This design was run with modified .lib files in place of the original ASAP7 PDK's. Gate delays, capacitances and power were changed (see the excerpt below), so these are not the results of the original ASAP7. The PDK's .lef, .gds and wire RC files are unchanged.

[src/rtl/pc_gen.sv]
// Program-counter generator: BOOT/RUN/STALL sequencer driving a valid/ready fetch request.
// Optional macro PC_EXC_EN adds the exc_valid port and the EXC_VECTOR redirect.
module pc_gen #(
    parameter int unsigned ADDR_WIDTH   = 32,
    parameter logic [31:0] RESET_VECTOR = 32'h0000_0000,
    parameter int unsigned PC_STEP      = 4,
    parameter logic [31:0] EXC_VECTOR   = 32'h0000_0380
) (
    input  logic                  clk,
    input  logic                  rst,
    input  logic                  stall,
    input  logic                  br_valid,
    input  logic [ADDR_WIDTH-1:0] br_target,
`ifdef PC_EXC_EN
    input  logic                  exc_valid,
`endif
    input  logic                  fetch_ready,
    output logic                  fetch_valid,
    output logic [ADDR_WIDTH-1:0] pc
);

    localparam logic [ADDR_WIDTH-1:0] RST_PC  = ADDR_WIDTH'(RESET_VECTOR);
    localparam logic [ADDR_WIDTH-1:0] EXC_PC  = ADDR_WIDTH'(EXC_VECTOR);
    localparam logic [ADDR_WIDTH-1:0] STEP_PC = ADDR_WIDTH'(PC_STEP);

    typedef enum logic [1:0] {
        BOOT  = 2'd0,
        RUN   = 2'd1,
        STALL = 2'd2
    } state_t;

    state_t                  state_q;
    state_t                  state_d;
    logic [ADDR_WIDTH-1:0]   pc_d;
    logic                    exc_req;
    logic                    handshake;

    // Exception request is a constant zero when the feature is compiled out.
`ifdef PC_EXC_EN
    assign exc_req = exc_valid;
`else
    assign exc_req = 1'b0;
`endif

    assign handshake = fetch_valid & fetch_ready;

    // Next-state and next-pc: redirects never affect sequencing, only stall does.
    always_comb begin
        state_d = state_q;
        pc_d    = pc;
        case (state_q)
            BOOT:    state_d = stall ? STALL : RUN;
            RUN:     state_d = stall ? STALL : RUN;
            STALL:   state_d = stall ? STALL : RUN;
            default: state_d = BOOT;
        endcase
        if (exc_req) begin
            pc_d = EXC_PC;
        end else if (br_valid) begin
            pc_d = br_target;
        end else if (handshake) begin
            pc_d = pc + STEP_PC;
        end
    end

    always_ff @(posedge clk) begin
        if (rst) begin
            state_q     <= BOOT;
            pc          <= RST_PC;
            fetch_valid <= 1'b0;
        end else begin
            state_q     <= state_d;
            pc          <= pc_d;
            fetch_valid <= (state_d == RUN);
        end
    end

endmodule

[config.mk]
export PLATFORM = asap7
export DESIGN_NAME = pc_gen
export DESIGN_NICKNAME = d
export VERILOG_FILES = /design/src/rtl/pc_gen.sv
export SDC_FILE = /design/constraint.sdc
export NUM_CORES = 1
export LEC_CHECK = 0
export ABC_CLOCK_PERIOD_IN_PS = 708
export BC_NLDM_LIB_FILES = /design/modified/asap7sc7p5t_AO_RVT_FF_nldm_211120.lib /design/modified/asap7sc7p5t_INVBUF_RVT_FF_nldm_220122.lib /design/modified/asap7sc7p5t_OA_RVT_FF_nldm_211120.lib /design/modified/asap7sc7p5t_SIMPLE_RVT_FF_nldm_211120.lib /design/modified/asap7sc7p5t_SEQ_RVT_FF_nldm_220123.lib
export BUFFER_PORTS_ARGS = -buffer_cell BUFx2_ASAP7_75t_R
export CORE_MARGIN = 1
export CORE_UTILIZATION = 40
export CORNER = BC
export DETAILED_ROUTE_END_ITERATION = 12
export MAX_ROUTING_LAYER = M5
export PLACE_DENSITY_LB_ADDON = 0.12
export SLEW_MARGIN = 30
export SYNTH_ARGS = -nofsm -noshare
export SYNTH_HDL_FRONTEND = slang
export SYNTH_SLANG_ARGS = --single-unit
[constraint.sdc]
# times in ps, capacitances in fF
create_clock -name clk -period 708 [get_ports clk]
set_clock_uncertainty 20 [all_clocks]
set_input_delay 35.4 -clock clk [delete_from_list [all_inputs] [get_ports clk]]
set_output_delay 35.4 -clock clk [all_outputs]
set_load 2 [all_outputs]
[asap7_excerpts/config.mk]
# From asap7/config.mk (excerpt)
# The design's config.mk overrides what is set with ?=.
export DONT_USE_CELLS          = *x1p*_ASAP7* *xp*_ASAP7*
export DONT_USE_CELLS          += SDF* ICG*
export PLACE_DENSITY ?= 0.60
export MIN_ROUTING_LAYER       ?= M2
export MIN_CLK_ROUTING_LAYER   ?= M4
export MAX_ROUTING_LAYER       ?= M7
[asap7_excerpts/tech.lef]
# From asap7/lef/asap7_tech_1x_201209.lef (excerpt)
LAYER M2
  TYPE ROUTING ;
  DIRECTION HORIZONTAL ;
  WIDTH 0.018 ;
  PITCH 0.045 0.036 ;
END M2
LAYER M3
  TYPE ROUTING ;
  DIRECTION VERTICAL ;
  PITCH 0.036 ;
  WIDTH 0.018 ;
END M3
LAYER M4
  TYPE ROUTING ;
  DIRECTION HORIZONTAL ;
  PITCH 0.048 ;
  WIDTH 0.024 ;
END M4
LAYER M5
  TYPE ROUTING ;
  DIRECTION VERTICAL ;
  PITCH 0.048 ;
  WIDTH 0.024 ;
END M5
LAYER M6
  TYPE ROUTING ;
  DIRECTION HORIZONTAL ;
  PITCH 0.064 ;
  WIDTH 0.032 ;
END M6
LAYER M7
  TYPE ROUTING ;
  DIRECTION VERTICAL ;
  PITCH 0.064 ;
  WIDTH 0.032 ;
  TYPE ROUTING ;
  DIRECTION VERTICAL ;
END M7
# From asap7/lef/asap7sc7p5t_28_R_1x_220121a.lef (excerpt)
SITE asap7sc7p5t
  CLASS CORE ;
  SIZE 0.054 BY 0.270 ;
END asap7sc7p5t
[asap7_excerpts/setRC.tcl]
# From asap7/setRC.tcl (excerpt)
# kohm/um and fF/um, for estimates until the routed wires are extracted.
set_layer_rc -layer M2 -resistance 4.62311E-02 -capacitance 1.84542E-01
set_layer_rc -layer M3 -resistance 3.63251E-02 -capacitance 1.53955E-01
set_layer_rc -layer M4 -resistance 2.03083E-02 -capacitance 1.89434E-01
set_layer_rc -layer M5 -resistance 1.93005E-02 -capacitance 1.71593E-01
set_layer_rc -layer M6 -resistance 1.18619E-02 -capacitance 1.76146E-01
set_layer_rc -layer M7 -resistance 1.25311E-02 -capacitance 1.47030E-01
set_wire_rc -signal -resistance 3.23151E-02 -capacitance 1.73323E-01
set_wire_rc -clock -resistance 5.13971E-02 -capacitance 1.44549E-01
[asap7_excerpts/modified/cells.lib]
/* modified .lib (not the original values) */
/* Excerpt of the modified library that the flow read. Cells: for some kinds of gate, the type with
   the most instances after synthesis of run 1. It also covers part of the worst setup path after
   layout of run 1. Some of that path's arcs have their delay table, with only the index points near
   the path's slews and loads. Where several tables fit an arc's edges, the slowest sets its delay;
   tables that set no delay on this path are left out. The other tables are samples, cut to their
   first index points. All files have the units and conditions of the first. Other cells, attributes
   and tables are omitted. */
/* /design/modified/asap7sc7p5t_AO_RVT_FF_nldm_211120.lib (modified) */
library (asap7sc7p5t_AO_RVT_FF_nldm_211120) {
  delay_model : table_lookup;
  capacitive_load_unit (1,ff);
  leakage_power_unit : "1pW";
  time_unit : "1ps";
  voltage_unit : "1V";
  nom_voltage : 0.77;
  lu_table_template (delay_template_7x7_x1) {
    variable_1 : input_net_transition;
    variable_2 : total_output_net_capacitance;
  }
  cell (AO21x1_ASAP7_75t_R) {
    area : 0.08748;
    leakage_power () {
      value : 56.5904;
    }
    pin (Y) {
      direction : output;
      function : "(A1 * A2) + (B)";
    }
    pin (A1) {
      direction : input;
      capacitance : 0.626208;
    }
    pin (A2) {
      direction : input;
      capacitance : 0.640515;
    }
    pin (B) {
      direction : input;
      capacitance : 0.640808;
    }
  }
  cell (AO32x1_ASAP7_75t_R) {
    area : 0.11664;
    pin (Y) {
      direction : output;
      function : "(A1 * A2 * A3) + (B1 * B2)";
      timing () {
        related_pin : "A2";
        timing_sense : positive_unate;
        timing_type : combinational;
        when : "(A1 * A3 * B1 * !B2)";
        cell_fall (delay_template_7x7_x1) {
          index_1 ("10, 20");
          index_2 ("0.72, 1.44, 2.88");
          values ( \
            "32.309, 35.9969, 42.172", \
            "35.777, 39.4542, 45.586" \
          );
        }
      }
    }
    pin (A1) {
      direction : input;
      capacitance : 0.561492;
    }
    pin (A2) {
      direction : input;
      capacitance : 0.474434;
    }
    pin (A3) {
      direction : input;
      capacitance : 0.522622;
    }
    pin (B1) {
      direction : input;
      capacitance : 0.490768;
    }
    pin (B2) {
      direction : input;
      capacitance : 0.44752;
    }
  }
}
/* /design/modified/asap7sc7p5t_INVBUF_RVT_FF_nldm_220122.lib (modified) */
library (asap7sc7p5t_INVBUF_RVT_FF_nldm_211120) {
  lu_table_template (delay_template_7x7_x1) {
    variable_1 : input_net_transition;
    variable_2 : total_output_net_capacitance;
  }
  cell (BUFx2_ASAP7_75t_R) {
    area : 0.0729;
    leakage_power () {
      value : 79.1505;
    }
    pin (Y) {
      direction : output;
      function : "A";
      timing () {
        related_pin : "A";
        timing_sense : positive_unate;
        timing_type : combinational;
        cell_rise (delay_template_7x7_x1) {
          index_1 ("5, 10");
          index_2 ("1.44, 2.88");
          values ( \
            "13.8596, 16.3575", \
            "15.525, 18.0165" \
          );
        }
      }
    }
    pin (A) {
      direction : input;
      capacitance : 0.502027;
    }
  }
  cell (INVx1_ASAP7_75t_R) {
    area : 0.04374;
    leakage_power () {
      value : 27.0714;
    }
    pin (Y) {
      direction : output;
      function : "!A";
      timing () {
        related_pin : "A";
        timing_sense : negative_unate;
        timing_type : combinational;
        cell_rise (delay_template_7x7_x1) {
          index_1 ("5, 10");
          index_2 ("0.72, 1.44");
          values ( \
            "5.5599, 7.67398", \
            "7.14212, 9.4742" \
          );
        }
      }
    }
    pin (A) {
      direction : input;
      capacitance : 0.567484;
    }
  }
}
/* /design/modified/asap7sc7p5t_OA_RVT_FF_nldm_211120.lib (modified) */
library (asap7sc7p5t_OA_RVT_FF_nldm_211120) {
  lu_table_template (delay_template_7x7_x1) {
    variable_1 : input_net_transition;
    variable_2 : total_output_net_capacitance;
  }
  power_lut_template (power_template_7x7_x1) {
    variable_1 : input_transition_time;
    variable_2 : total_output_net_capacitance;
  }
  cell (OA211x2_ASAP7_75t_R) {
    area : 0.11664;
    leakage_power () {
      value : 96.6856;
    }
    pin (Y) {
      direction : output;
      function : "(A1 * B * C) + (A2 * B * C)";
      timing () {
        related_pin : "A1";
        timing_sense : positive_unate;
        timing_type : combinational;
        cell_rise (delay_template_7x7_x1) {
          index_1 ("5, 10");
          index_2 ("1.44, 2.88, 5.76");
          values ( \
            "20.327, 23.3557, 28.358", \
            "21.8176, 24.7459, 29.7722" \
          );
        }
      }
      internal_power () {
        related_pin : "C";
        when : "(!A1 * A2 * B)";
        rise_power (power_template_7x7_x1) {
          index_1 ("5, 10");
          index_2 ("1.44, 2.88, 5.76");
          values ( \
            "0.341038, 0.349954, 0.363676", \
            "0.337875, 0.346489, 0.36033" \
          );
        }
      }
    }
    pin (A1) {
      direction : input;
      capacitance : 0.681869;
    }
    pin (A2) {
      direction : input;
      capacitance : 0.718728;
    }
    pin (B) {
      direction : input;
      capacitance : 0.550641;
    }
    pin (C) {
      direction : input;
      capacitance : 0.563549;
    }
  }
}
/* /design/modified/asap7sc7p5t_SIMPLE_RVT_FF_nldm_211120.lib (modified) */
library (asap7sc7p5t_SIMPLE_RVT_FF_nldm_250407) {
  lu_table_template (delay_template_7x7) {
    variable_1 : input_net_transition;
    variable_2 : total_output_net_capacitance;
  }
  power_lut_template (power_template_7x7) {
    variable_1 : input_transition_time;
    variable_2 : total_output_net_capacitance;
  }
  cell (AND3x1_ASAP7_75t_R) {
    area : 0.08748;
    cell_leakage_power : 49.0065;
    leakage_power () {
      value : 49.0065;
    }
    pin (Y) {
      direction : output;
      function : "(A * B * C)";
      timing () {
        related_pin : "A";
        timing_sense : positive_unate;
        timing_type : combinational;
        cell_rise (delay_template_7x7) {
          index_1 ("5, 10, 20");
          index_2 ("0.72, 1.44, 2.88");
          values ( \
            "16.8361, 19.5724, 24.2448", \
            "18.1783, 20.8994, 25.5646", \
            "20.8389, 23.5743, 28.2541" \
          );
        }
      }
    }
    pin (A) {
      direction : input;
      capacitance : 0.679455;
    }
    pin (B) {
      direction : input;
      capacitance : 0.636945;
    }
    pin (C) {
      direction : input;
      capacitance : 0.671234;
    }
  }
  cell (NAND2x1_ASAP7_75t_R) {
    area : 0.08748;
    cell_leakage_power : 63.5298;
    leakage_power () {
      value : 63.5298;
    }
    pin (Y) {
      direction : output;
      function : "(!A) + (!B)";
      timing () {
        related_pin : "A";
        timing_sense : negative_unate;
        timing_type : combinational;
        cell_rise (delay_template_7x7) {
          index_1 ("5, 10, 20");
          index_2 ("0.72, 1.44, 2.88");
          values ( \
            "6.4366, 8.09848, 11.3289", \
            "7.797, 9.46881, 12.7212", \
            "10.2043, 12.1934, 15.5741" \
          );
        }
      }
    }
    pin (A) {
      direction : input;
      capacitance : 1.10056;
    }
    pin (B) {
      direction : input;
      capacitance : 1.10216;
    }
  }
  cell (NOR2x1_ASAP7_75t_R) {
    area : 0.08748;
    cell_leakage_power : 32.5698;
    leakage_power () {
      value : 32.5698;
    }
    pin (Y) {
      direction : output;
      function : "(!A * !B)";
      timing () {
        related_pin : "A";
        timing_sense : negative_unate;
        timing_type : combinational;
        cell_rise (delay_template_7x7) {
          index_1 ("5, 10, 20");
          index_2 ("0.72, 1.44, 2.88");
          values ( \
            "8.3746, 10.7062, 15.2666", \
            "9.87886, 12.2849, 16.8681", \
            "11.8168, 14.6855, 19.7782" \
          );
        }
      }
    }
    pin (A) {
      direction : input;
      capacitance : 1.07855;
    }
    pin (B) {
      direction : input;
      capacitance : 1.09315;
    }
  }
  cell (OR3x1_ASAP7_75t_R) {
    area : 0.08748;
    pin (Y) {
      direction : output;
      function : "(A) + (B) + (C)";
      timing () {
        related_pin : "A";
        timing_sense : positive_unate;
        timing_type : combinational;
        cell_fall (delay_template_7x7) {
          index_1 ("80, 160, 320");
          index_2 ("0.72, 1.44, 2.88");
          values ( \
            "46.7498, 50.5465, 56.7514", \
            "60.9182, 65.0052, 71.4725", \
            "83.6908, 88.0834, 95.1451" \
          );
        }
      }
    }
    pin (A) {
      direction : input;
      capacitance : 0.679843;
    }
    pin (B) {
      direction : input;
      capacitance : 0.637714;
    }
    pin (C) {
      direction : input;
      capacitance : 0.672119;
    }
  }
  cell (OR4x1_ASAP7_75t_R) {
    area : 0.10206;
    cell_leakage_power : 59.4124;
    leakage_power () {
      value : 59.4124;
    }
    pin (Y) {
      direction : output;
      function : "(A) + (B) + (C) + (D)";
      timing () {
        related_pin : "A";
        timing_sense : positive_unate;
        timing_type : combinational;
        cell_fall (delay_template_7x7) {
          index_1 ("10, 20, 40, 80");
          index_2 ("2.88, 5.76, 11.52");
          values ( \
            "42.7605, 53.9266, 73.8385", \
            "46.5476, 57.7229, 77.6349", \
            "53.6862, 64.9876, 84.9309", \
            "63.9594, 75.4193, 95.7958" \
          );
        }
      }
      timing () {
        related_pin : "C";
        timing_sense : positive_unate;
        timing_type : combinational;
        cell_fall (delay_template_7x7) {
          index_1 ("80, 160");
          index_2 ("11.52, 23.04");
          values ( \
            "92.8728, 131.092", \
            "105.472, 143.926" \
          );
        }
      }
      internal_power () {
        related_pin : "D";
        rise_power (power_template_7x7) {
          index_1 ("5, 10");
          index_2 ("0.72, 1.44, 2.88");
          values ( \
            "0.299796, 0.309558, 0.31847", \
            "0.2972, 0.307122, 0.315326" \
          );
        }
      }
    }
    pin (A) {
      direction : input;
      capacitance : 0.683207;
    }
    pin (B) {
      direction : input;
      capacitance : 0.638191;
    }
    pin (C) {
      direction : input;
      capacitance : 0.636827;
    }
    pin (D) {
      direction : input;
      capacitance : 0.655661;
    }
  }
  cell (XNOR2x2_ASAP7_75t_R) {
    area : 0.16038;
    cell_leakage_power : 112.686;
    leakage_power () {
      value : 112.686;
    }
    pin (Y) {
      direction : output;
      function : "(A * B) + (!A * !B)";
      timing () {
        related_pin : "A";
        timing_sense : non_unate;
        timing_type : combinational;
        cell_rise (delay_template_7x7) {
          index_1 ("5, 10, 20");
          index_2 ("1.44, 2.88, 5.76");
          values ( \
            "32.5544, 36.1142, 42.5054", \
            "34.3684, 37.9367, 44.3214", \
            "37.5433, 41.107, 47.5082" \
          );
        }
      }
    }
    pin (A) {
      direction : input;
      capacitance : 1.04977;
    }
    pin (B) {
      direction : input;
      capacitance : 0.98391;
    }
  }
}
/* /design/modified/asap7sc7p5t_SEQ_RVT_FF_nldm_220123.lib (modified) */
library (asap7sc7p5t_SEQ_RVT_FF_nldm_220123) {
  lu_table_template (delay_template_7x7) {
    variable_1 : input_net_transition;
    variable_2 : total_output_net_capacitance;
  }
  power_lut_template (passive_power_template_7x1) {
    variable_1 : input_transition_time;
  }
  cell (DFFHQNx1_ASAP7_75t_R) {
    area : 0.2916;
    leakage_power () {
      value : 135.628;
    }
    pin (QN) {
      direction : output;
      function : "IQN";
      timing () {
        related_pin : "CLK";
        timing_sense : non_unate;
        timing_type : rising_edge;
        cell_fall (delay_template_7x7) {
          index_1 ("10, 20, 40");
          index_2 ("2.88, 5.76");
          values ( \
            "36.6307, 44.1609", \
            "38.9342, 46.4668", \
            "42.2661, 49.7985" \
          );
        }
      }
    }
    pin (CLK) {
      direction : input;
      capacitance : 0.610752;
      internal_power () {
        when : "(!D * !QN)";
        fall_power (passive_power_template_7x1) {
          index_1 ("5, 10");
          values ( \
            "0.912422, 0.905057" \
          );
        }
      }
    }
    pin (D) {
      direction : input;
      capacitance : 0.726979;
    }
    ff (IQN,IQNN) {
      clocked_on : "CLK";
      next_state : "!D";
    }
  }
}
The following results are with the modified .lib, not the original.
Cells and area after synthesis of run 1, for the excerpt's cell types --
Instances and area:
- INVx1 | count 39, total area 1.706 µm²
- DFFHQNx1 | count 34, total area 9.914 µm²
- BUFx2 | count 25, total area 1.822 µm²
- OA211x2 | count 23, total area 2.683 µm²
- OR4x1 | count 21, total area 2.143 µm²
- OR3x1 | count 20, total area 1.750 µm²
- AO21x1 | count 16, total area 1.400 µm²
- AO32x1 | count 15, total area 1.750 µm²
- AND3x1 | count 15, total area 1.312 µm²
- NOR2x1 | count 14, total area 1.225 µm²
- NAND2x1 | count 6, total area 0.525 µm²
- XNOR2x2 | count 3, total area 0.481 µm²
- types not in the excerpt (19) | count 79, total area 9.506 µm²
- all cells | count 310, total area 36.217 µm²

Cell delays on the worst setup path of the routed design of run 1 --
Loads are pin plus wire capacitance. Wire resistance can move a delay away from a plain table lookup.
Launch: path type register to register, launch clock arrival 41.5 ps
Arcs:
- DFFHQNx1 | pins CLK->QN, edges rise->fall, wire delay to the input 0.0 ps, input transition 27.9 ps, load capacitance 4.65 fF, cell delay 44.5 ps, arrival at the output 86.0 ps
- OR4x1 | pins A->Y, edges fall->fall, wire delay to the input 0.8 ps, input transition 30.1 ps, load capacitance 9.77 fF, cell delay 73.5 ps, arrival at the output 160.3 ps
- OR4x1 | pins C->Y, edges fall->fall, wire delay to the input 2.7 ps, input transition 82.1 ps, load capacitance 19.33 fF, cell delay 117.0 ps, arrival at the output 280.0 ps
- OR3x1 | pins A->Y, edges fall->fall, wire delay to the input 3.9 ps, input transition 151.8 ps, load capacitance 0.59 fF, cell delay 58.7 ps, arrival at the output 342.7 ps
- AO32x1 | pins A2->Y, edges fall->fall, wire delay to the input 0.0 ps, input transition 15.2 ps, load capacitance 0.81 fF, cell delay 34.5 ps, arrival at the output 377.3 ps
At the end point: data arrival time 377.3 ps, required time 728.0 ps, setup slack 350.7 ps

The following results are with the modified .lib, not the original.
==> parameters.txt, run 1 <==
Parameter                              Value

Layout
  FILL cells ... 505
  Signed area change from the synthesized netlist to the final layout ... 16.3%
  Fraction of layout instances using a drive strength above 1 ... 41.2%
  Total Nets Final ... 402
  Count of antenna diodes in the layout ... 0
  Layout Utilization ... between 40% and 50%

Clock tree
  Clock transition at the register clock pins on the worst setup and hold paths after CTS ... 28 ps
  Number of clock sinks ... 34
  Root Buffer Master ... BUFx2_ASAP7_75t_R
  Htree depth ... 2
  Number of resized instances in the post-cts repair step ... 0
  CTS tree ... done
  Maximum clock insertion buffer count ... 2
  Worst-skew pair later-pin latency ... roughly 42 ps
  Number of setup buffers added after CTS ... 0
  Number of buffers inserted during clock tree synthesis ... 5
  # hold bufs at CTS ... 11

Routing
  Iter 0 DRT Violations ... 125
  Post-route M2 wirelength ... 379 um
  Number of nets with antenna violations after routing ... 0
  M3 wire len ... 417 um
  Total iterations of the first detailed-routing run ... 4
  Total via count after detailed routing ... 3,156
  Drt via density ... ~7.3
  Average wire per standard cell ... 2.06 um
  Highest metal layer with signal wires ... M5
  Length of routed M4 wiring ... 58 um
  Number of remaining DRC errors ... 0
  Post-detailed-routing wire length ... 890 um

Floorplan
  Initial Util ... 41.7%
  Die Span Y ... 11.5 um
  Die width ... 11.5 um
  Top-level port count ... 70
  Number of placement rows ... 34
  DIE AREA ... 133 sq um
  Area inside the core boundary ... around 87 sq um

Placement
  Half-perimeter wire length of the detailed placement result ... 637 um
  Routability Congestion ... 0.591
  Buffers on Ports ... slightly below 70

Power and ir drop
  Reg power frac ... 56.7%
  Static leakage power ... 20.4 nW
  Net load switching power ... 0.0536 mW
  Total power density per cell area ... 4370 nW/um^2
  Internal ... 0.131 mW
  Clock power frac ... about 23%
  Sw Ratio ... 29.1%
  Combinational share of power ... 20.9%
  Worst supply voltage drop on vdd ... 1010 uV

Global route
  Global-route wire length before repair ... 1440 um
  Global route overflow ... 0
  All-Layer GR Usage ... 10.6%
  Vias in the first global route ... a little over 3,000
  Pin count of the biggest net entering global routing ... 43

STA
  Worst hold slack ... 3.08 ps
  Tightest slew margin relative to the limit ... between 40% and 50%
  Final hold violation count ... 0
  Fraction of the cycle the final worst path needs ... 50.5%
  Achievable frequency ... 2.80 GHz
  Setup Viol. Count Final ... 0
  RSZ-0062 raised after global routing ... false
  Final max-slew violation count ... 0
  Total negative slack for setup checks ... 0 ps
  Post-layout min period ... 357 ps
  Worst slew pin tran ... 185 ps

Synth
  Total number of yosys warnings ... 1
  Number of different library cells in the post-synthesis netlist ... 31
  Synthesized area per cell ... 0.117 sq um
  Number of synthesized register bits ... 34
  Cell count after synthesis ... 310
  Synthesized area ... 36.2 sq um
  Part of the Yosys area used for sequential elements ... 27.4%
  Mapped Nets ... 347

Critical path
  Required time of the critical path ... 728 ps
  CP Max Fanout ... 16
  Critical Path Start Type ... flip-flop
  Category of the worst setup path capture point ... flip-flop
  Crit path arrival time ... 377 ps
  Critical path type ... flip-flop to flip-flop

Min path
  Class of the tightest hold or removal check ... input port to flip-flop

Job
  Max Cap Viol ... 0

Status
  Status ... finished clean
## Yosys cell counts
cell type	instances	area, sq um
AO211x2_ASAP7_75t_R	1	0.233
NOR3x1_ASAP7_75t_R	3	0.481
BUFx6f_ASAP7_75t_R	1	0.146
OA31x2_ASAP7_75t_R	3	0.656
OR3x2_ASAP7_75t_R	1	0.102
AND2x2_ASAP7_75t_R	10	0.875
OR4x2_ASAP7_75t_R	1	0.117
OR4x1_ASAP7_75t_R	21	2.14
OAI22x1_ASAP7_75t_R	1	0.146
AND5x1_ASAP7_75t_R	1	0.117
OA211x2_ASAP7_75t_R	23	2.68
AO21x1_ASAP7_75t_R	16	1.40
AOI21x1_ASAP7_75t_R	3	0.350
BUFx2_ASAP7_75t_R	25	1.82
DFFHQNx1_ASAP7_75t_R	34	9.91
OAI21x1_ASAP7_75t_R	12	1.40
NOR2x1_ASAP7_75t_R	14	1.22
OR5x1_ASAP7_75t_R	7	0.816
NAND2x1_ASAP7_75t_R	6	0.525
INVx1_ASAP7_75t_R	39	1.71
XNOR2x2_ASAP7_75t_R	3	0.481
OR2x2_ASAP7_75t_R	12	1.05
OA21x2_ASAP7_75t_R	5	0.510
BUFx12f_ASAP7_75t_R	1	0.262
AO31x2_ASAP7_75t_R	3	0.700
AO32x1_ASAP7_75t_R	15	1.75
AND3x1_ASAP7_75t_R	15	1.31
OR3x1_ASAP7_75t_R	20	1.75
AO221x1_ASAP7_75t_R	5	0.729
AND4x1_ASAP7_75t_R	2	0.204
BUFx3_ASAP7_75t_R	7	0.612
## cell usage in the layout, fill, tap and decap left out, drive strengths merged, types with 10 or more instances in the layout
master  instances
AND2           10
AND3           15
AO21           16
AO32           15
BUF            88
DFFHQN         34
INV            39
NOR2           14
OA211          23
OAI21          12
OR2            12
OR3            21
OR4            22
## worst paths after layout
kind	from	to	slack, ps	cells after the start
worst max-delay path	pc[8]	pc[30]	351	4
worst min-delay path	br_target[5]	pc[5]	3	3
worst max register to register	pc[8]	pc[30]	351	4
worst min register to register	state_q[1]	state_q[0]	26	1
## state kept, by name (all words and copies together), names as in the netlist
name	flops
pc	32
state_q	2
## metal layers
metal,global-route usage (%),up-vias
M7,-,-
M6,-,0
M4,2.00,51
M1,-,1233
M2,19.1,1679
M3,16.1,193
M5,2.50,0
## cell families after synthesis
family	synth area share, %
AO/OA/AOI/OAI	29.1
XOR/XNOR	1.33
buffers and inverters	12.6
flip-flops	27.4
AND/OR/NAND/NOR	29.6
## worst max-delay path, stage by stage (launching register included)
cell and delay (ps):
DFFHQNx1_ASAP7_75t_R 44, OR4x1_ASAP7_75t_R 74, OR4x1_ASAP7_75t_R 117, OR3x1_ASAP7_75t_R 59
AO32x1_ASAP7_75t_R 35
## layout make-up
cell class                 instances  area, sq um  area share [%]
tap                               68         1.98            4.71
multi-input combinational        203         21.8            51.6
timing repair buffer              82         6.18            14.7
inverter                          39         1.71            4.05
clock buffer                       6        0.598            1.42
sequential                        34         9.91            23.5
## through the flow
| step | setup slack [ps] | instances | instance area (sq um) | total power [mW] |
|---|---|---|---|---|
| 6_report | 351 | 432 | 42.1 | 0.184 |
| 5_1_grt | 346 | 432 | 42.1 | 0.188 |
| 4_1_cts | 357 | 432 | 42.1 | 0.184 |
| 3_5_place_dp | 341 | 415 | 40.7 | 0.145 |
| 3_3_place_gp | 344 | 413 | 40.4 | 0.145 |
| 2_1_floorplan | 449 | 310 | 36.2 | 0.136 |
## power groups by stage
| stage | logic [mW] | registers, mW | clock network [mW] |
|---|---|---|---|
| after floorplan | 0.0323 | 0.104 | 0 |
| after global placement | 0.0372 | 0.108 | 0 |
| after detailed placement | 0.0376 | 0.108 | 0 |
| after CTS | 0.0387 | 0.104 | 0.0413 |
| after global routing | 0.0404 | 0.105 | 0.0429 |
| final | 0.0385 | 0.104 | 0.0413 |
No activity file was read; power rests on OpenSTA's default activity.
==> run 2, diff against run 1 <==
ABC_CLOCK_PERIOD_IN_PS = 345   (was 708)
clock period = 345 ps   (was 708 ps; I/O delays follow)
The following results are with the modified .lib, not the original.
==> parameters.txt, run 2 (synthesis results as in run 1) <==
Parameter                              Value

Routing
  Drt via density ... 7.01
  Length of routed M4 wiring ... between 60 and 70 um
  Average wire per standard cell ... around 2.0 um
  Number of remaining DRC errors ... 0
  Iter 0 DRT Violations ... slightly above 80
  Post-detailed-routing wire length ... 944 um
  M3 wire len ... 453 um
  Number of nets with antenna violations after routing ... 0
  Total via count after detailed routing ... about 3,300
  Total iterations of the first detailed-routing run ... 4
  Post-route M2 wirelength ... 392 um
  Highest metal layer with signal wires ... M5

STA
  Final hold violation count ... 0
  Achievable frequency ... 3.32 GHz
  Tightest slew margin relative to the limit ... 60.8%
  Setup Viol. Count Final ... 0
  Worst slew pin tran ... 125 ps
  Final max-slew violation count ... 0
  Final worst-path setup slack ... ~44 ps
  Post-layout min period ... 301 ps
  Fraction of the cycle the final worst path needs ... between 80 and 90%
  RSZ-0062 raised after global routing ... false
  Total negative slack for setup checks ... 0 ps

Layout
  Total Nets Final ... about 450
  FILL cells ... 503
  Commonest cells after routing, fill and taps aside ... BUFx2_ASAP7_75t_R, INVx1_ASAP7_75t_R, DFFHQNx1_ASAP7_75t_R, OA211x2_ASAP7_75t_R, OR4x1_ASAP7_75t_R
  Largest register by flop count ... pc
  Leading cell type in the layout, fill and taps excluded ... BUFx2_ASAP7_75t_R
  Registers with the most flip-flops ... pc: 32 flops, state_q: 2 flops
  Max FFs per register ... 32
  Count of antenna diodes in the layout ... 0
  Total area of multi-input combinational cells ... approximately 22 sq um
  Register area ... 9.91 sq um
  Signed area change from the synthesized netlist to the final layout ... 25.2%
  Fraction of layout instances using a drive strength above 1 ... 47.7%

Placement
  Half-perimeter wire length of the detailed placement result ... 686 um
  Routability Congestion ... 0.627
  Buffers on Ports ... 69
  Setup WS pre-CTS ... 52.7 ps

Clock tree
  Maximum clock insertion buffer count ... 2
  Worst-skew pair later-pin latency ... ~42 ps
  Clock transition at the register clock pins on the worst setup and hold paths after CTS ... 28 ps
  Root Buffer Master ... BUFx2_ASAP7_75t_R
  Number of resized instances in the post-cts repair step ... 0
  Number of clock sinks ... 34
  Number of buffers inserted during clock tree synthesis ... 5
  CTS tree ... done
  Htree depth ... 2

Critical path
  Critical Path Start Type ... flip-flop
  Critical path type ... flip-flop to flip-flop
  Capture instance of the worst register-to-register path ... pc[24]
  Category of the worst setup path capture point ... flip-flop
  Worst-case register-to-register setup slack ... 44 ps
  FF-to-FF path depth ... 6
  CP Max Fanout ... 13
  Required time of the critical path ... 361 ps
  FF-to-FF Start ... pc[2]
  Crit path arrival time ... 317 ps

Min path
  Cell count of the worst hold path ... 4
  Hold path startpoint ... rst
  Hold EP ... pc[3]
  Class of the tightest hold or removal check ... input port to flip-flop

Global route
  Global-route wire length before repair ... around 1500 um
  Vias in the first global route ... between 3,000 and 4,000
  Pin count of the biggest net entering global routing ... 26
  Global route overflow ... 0
  All-Layer GR Usage ... between 10% and 20%

Power and ir drop
  Worst supply voltage drop on vdd ... 2300 uV
  Total power density per cell area ... 8440 nW/um^2
  Static leakage power ... approximately 22 nW

Floorplan
  Initial Util ... around two fifths
  Die Span Y ... 11.5 um
  DIE AREA ... 133 sq um
  Die width ... 11.5 um
  Number of placement rows ... 34
  Top-level port count ... 70
  Area inside the core boundary ... 86.8 sq um

Job
  Max Cap Viol ... 0

Status
  Status ... finished clean
==> run 2: metal layers <==
metal,vias up,track usage [%]
M1,1322,-
M2,1781,20.8
M3,191,16.6
M4,48,1.58
M5,0,2.81
M6,0,-
M7,-,-
==> run 2: worst max path at each step <==
stage	start	to	cells past startpoint
finish	pc[2]	pc[24]	6
detailed placement	pc[3]	pc[30]	4
global route	pc[3]	pc[24]	6
floorplan	pc[9]	pc[17]	7
CTS	pc[2]	pc[24]	6
global placement	pc[2]	pc[30]	4
==> run 2: per-stage QoR <==
stage                     instance area [sq um]  hold slack (ps)  std cells  utilization, %  power, mW
after floorplan                            36.2             4.21        310               -      0.279
after global placement                     41.2             18.5        422            47.5      0.298
after detailed placement                   41.2             18.2        422            47.5      0.298
after CTS                                  45.3            0.691        476            52.2      0.384
after global routing                       45.3             1.02        477            52.3      0.392
final                                      45.3            0.599        477            52.3      0.382
==> run 2: layout make-up <==
| class | count | share of cell area, % |
|---|---|---|
| clock buffer | 7 | 1.32 |
| inverter | 39 | 3.76 |
| multi-input combinational | 203 | 48.0 |
| sequential | 34 | 21.9 |
| tap | 68 | 4.37 |
| timing repair buffer | 126 | 20.7 |
==> run 2: repair_timing <==
| item | in CTS | in global routing |
|---|---|---|
| setup buffers | 0 | 0 |
| hold buffers | 47 | 1 |
| hold endpoints to repair | 30 | 1 |
==> run 2: critical path, cell delays in order, from the launching register on <==
cell and delay, ps:
DFFHQNx1_ASAP7_75t_R 45, OR2x2_ASAP7_75t_R 46, OR4x1_ASAP7_75t_R 89, BUFx3_ASAP7_75t_R 39, OA31x2_ASAP7_75t_R 21, OAI22x1_ASAP7_75t_R 11, BUFx2_ASAP7_75t_R 18
==> run 2: power breakdown <==
part           total [mW]  switching [mW]  internal (mW)
sequential          0.213          0.0153          0.197
combinational      0.0879          0.0413         0.0466
clock              0.0820          0.0551         0.0268
==> run 3, diff against run 2 <==
CELL_PAD_IN_SITES_DETAIL_PLACEMENT = 1   (was unset)
CELL_PAD_IN_SITES_GLOBAL_PLACEMENT = 1   (was unset)
SKIP_LAST_GASP = 1   (was unset)
The following results are with the modified .lib, not the original.
==> parameters.txt, run 3 (synthesis results as in run 1) <==
Parameter                              Value

Status
  Status ... finished clean

Critical path
  CP Max Fanout ... 9
  Critical path type ... flip-flop to flip-flop
  Category of the worst setup path capture point ... flip-flop
  Critical Path Start Type ... flip-flop
  Required time of the critical path ... 359 ps
  Crit path arrival time ... 308 ps

STA
  Tightest slew margin relative to the limit ... a little over half
  Setup Viol. Count Final ... 0
  Total negative slack for setup checks ... 0 ps
  Final max-slew violation count ... 0
  Final hold violation count ... 0
  Worst slew pin tran ... 145 ps
  Achievable frequency ... 3.40 GHz
  Final worst-path setup slack ... 51.3 ps
  RSZ-0062 raised after global routing ... false
  Fraction of the cycle the final worst path needs ... 85.1%
  Post-layout min period ... a little under 300 ps

Clock tree
  Number of setup buffers added after CTS ... 0
  Clock transition at the register clock pins on the worst setup and hold paths after CTS ... ~36 ps
  Maximum clock insertion buffer count ... 2
  Number of clock sinks ... 34
  Htree depth ... 2
  CTS tree ... done
  Worst-skew pair later-pin latency ... 45 ps
  Number of buffers inserted during clock tree synthesis ... 5
  Root Buffer Master ... BUFx2_ASAP7_75t_R

Global route
  Most crowded layer after global routing ... M2
  M3 track utilization from global routing ... 18.7%
  All-Layer GR Usage ... between 10% and 20%
  Global route overflow ... 0
  Vias in the first global route ... roughly 3,200
  Pin count of the biggest net entering global routing ... 26
  Global-route wire length before repair ... between 1500 and 2000 um
  M4 Use GR ... 2.12%
  M2 layer usage reported by global route ... approximately a fifth

Power and ir drop
  Reg power frac ... around half
  Clock power frac ... approximately a third
  Net load switching power ... ~0.12 mW
  Post-route total power ... between 0.4 and 0.5 mW
  Internal ... 0.319 mW
  Worst supply voltage drop on vdd ... 2580 uV
  Sw Ratio ... 28.0%
  Total power density per cell area ... 9500 nW/um^2
  Combinational share of power ... 20.1%
  Static leakage power ... 23.5 nW

Routing
  Drt via density ... 7.06
  Total via count after detailed routing ... 3,415
  Number of nets with antenna violations after routing ... 0
  Post-detailed-routing wire length ... 1000 um
  Iter 0 DRT Violations ... 65
  Number of remaining DRC errors ... 0
  Average wire per standard cell ... 2.07 um
  Total iterations of the first detailed-routing run ... 4

Min path
  Class of the tightest hold or removal check ... input port to flip-flop

Floorplan
  Die Span Y ... 11.5 um
  Initial Util ... a little over two fifths
  Top-level port count ... 70
  Area inside the core boundary ... 86.8 sq um
  Die width ... ~12 um
  DIE AREA ... 133 sq um
  Number of placement rows ... 34

Placement
  Half-perimeter wire length of the detailed placement result ... 693 um
  Buffers on Ports ... 69
  Setup WS pre-CTS ... ~57 ps
  Routability Congestion ... 0.605
  DP Area ... 41.3 sq um

Layout
  Fraction of layout instances using a drive strength above 1 ... approximately half
  Total Nets Final ... 452
  Signed area change from the synthesized netlist to the final layout ... 28.9%
  Count of antenna diodes in the layout ... 0
  Registers with the most flip-flops ... pc: 32 flops, state_q: 2 flops
  Leading cell type in the layout, fill and taps excluded ... BUFx2_ASAP7_75t_R
  Commonest cells after routing, fill and taps aside ... BUFx2_ASAP7_75t_R, INVx1_ASAP7_75t_R, DFFHQNx1_ASAP7_75t_R, OA211x2_ASAP7_75t_R, OR4x1_ASAP7_75t_R
  FILL cells ... about 680
  Max FFs per register ... 32
  Final instance area ... between 40 and 50 sq um
  Largest register by flop count ... pc

Job
  Max Cap Viol ... 0
[run 3: area by class of cell]
class / instances / area (sq um) / area share [%]
Clock inverter: 1 / 0.321 / 0.687
Tap cell: 68 / 1.98 / 4.25
Timing Repair Buffer: 132 / 9.77 / 20.9
Clock buffer: 7 / 1.24 / 2.65
Inverter: 39 / 1.71 / 3.65
Multi-Input combinational cell: 203 / 21.8 / 46.6
Sequential cell: 34 / 9.91 / 21.2
[run 3: path summary, 6_finish.rpt]
path	slack, ps	depth (start not counted)	endpoint	from
min	2	5	pc[24]	br_target[24]
max reg2reg	51	5	pc[8]	pc[4]
min reg2reg	28	1	state_q[0]	state_q[1]
max	51	5	pc[8]	pc[4]
[run 3: stage by stage]
| step | hold WS (ps) | cells | utilization (%) |
|---|---|---|---|
| 6_report | 2.34 | 484 | 53.8 |
| 5_1_grt | 2.01 | 484 | 53.8 |
| 4_1_cts | 1.68 | 484 | 53.8 |
| 3_5_place_dp | 18.4 | 423 | 47.6 |
| 3_3_place_gp | 19.1 | 423 | 47.6 |
| 2_1_floorplan | 4.21 | 310 | - |
[run 3: power by group through the flow]
stage,Clock [mW],Combinational (mW),Sequential (mW)
after floorplan,0,0.0662,0.213
after global placement,0,0.0785,0.220
after detailed placement,0,0.0789,0.220
after CTS,0.141,0.0892,0.213
after global routing,0.145,0.0935,0.214
final,0.141,0.0891,0.213
[run 3: repair_timing]
action / 4_1_cts / 5_1_grt
endpoints found under the setup margin: 0 / 0
hold buffers: 53 / 0
endpoints found under the hold margin: 31 / 0
gates resized for setup: 0 / 0
[run 3: critical path, cell delays in order, from the launching register on]
cell and delay [ps]:
DFFHQNx1_ASAP7_75t_R 45, OR4x1_ASAP7_75t_R 42, BUFx3_ASAP7_75t_R 23, OR4x1_ASAP7_75t_R 76, XNOR2x2_ASAP7_75t_R 51, AO21x1_ASAP7_75t_R 23
[run 3: metal layers]
metal | part of all wire (%) | wire length (um)
M7 | 0 | 0
M6 | 0 | 0
M5 | 3.2 | 32
M4 | 6.8 | 68
M3 | 49 | 494
M2 | 41 | 408
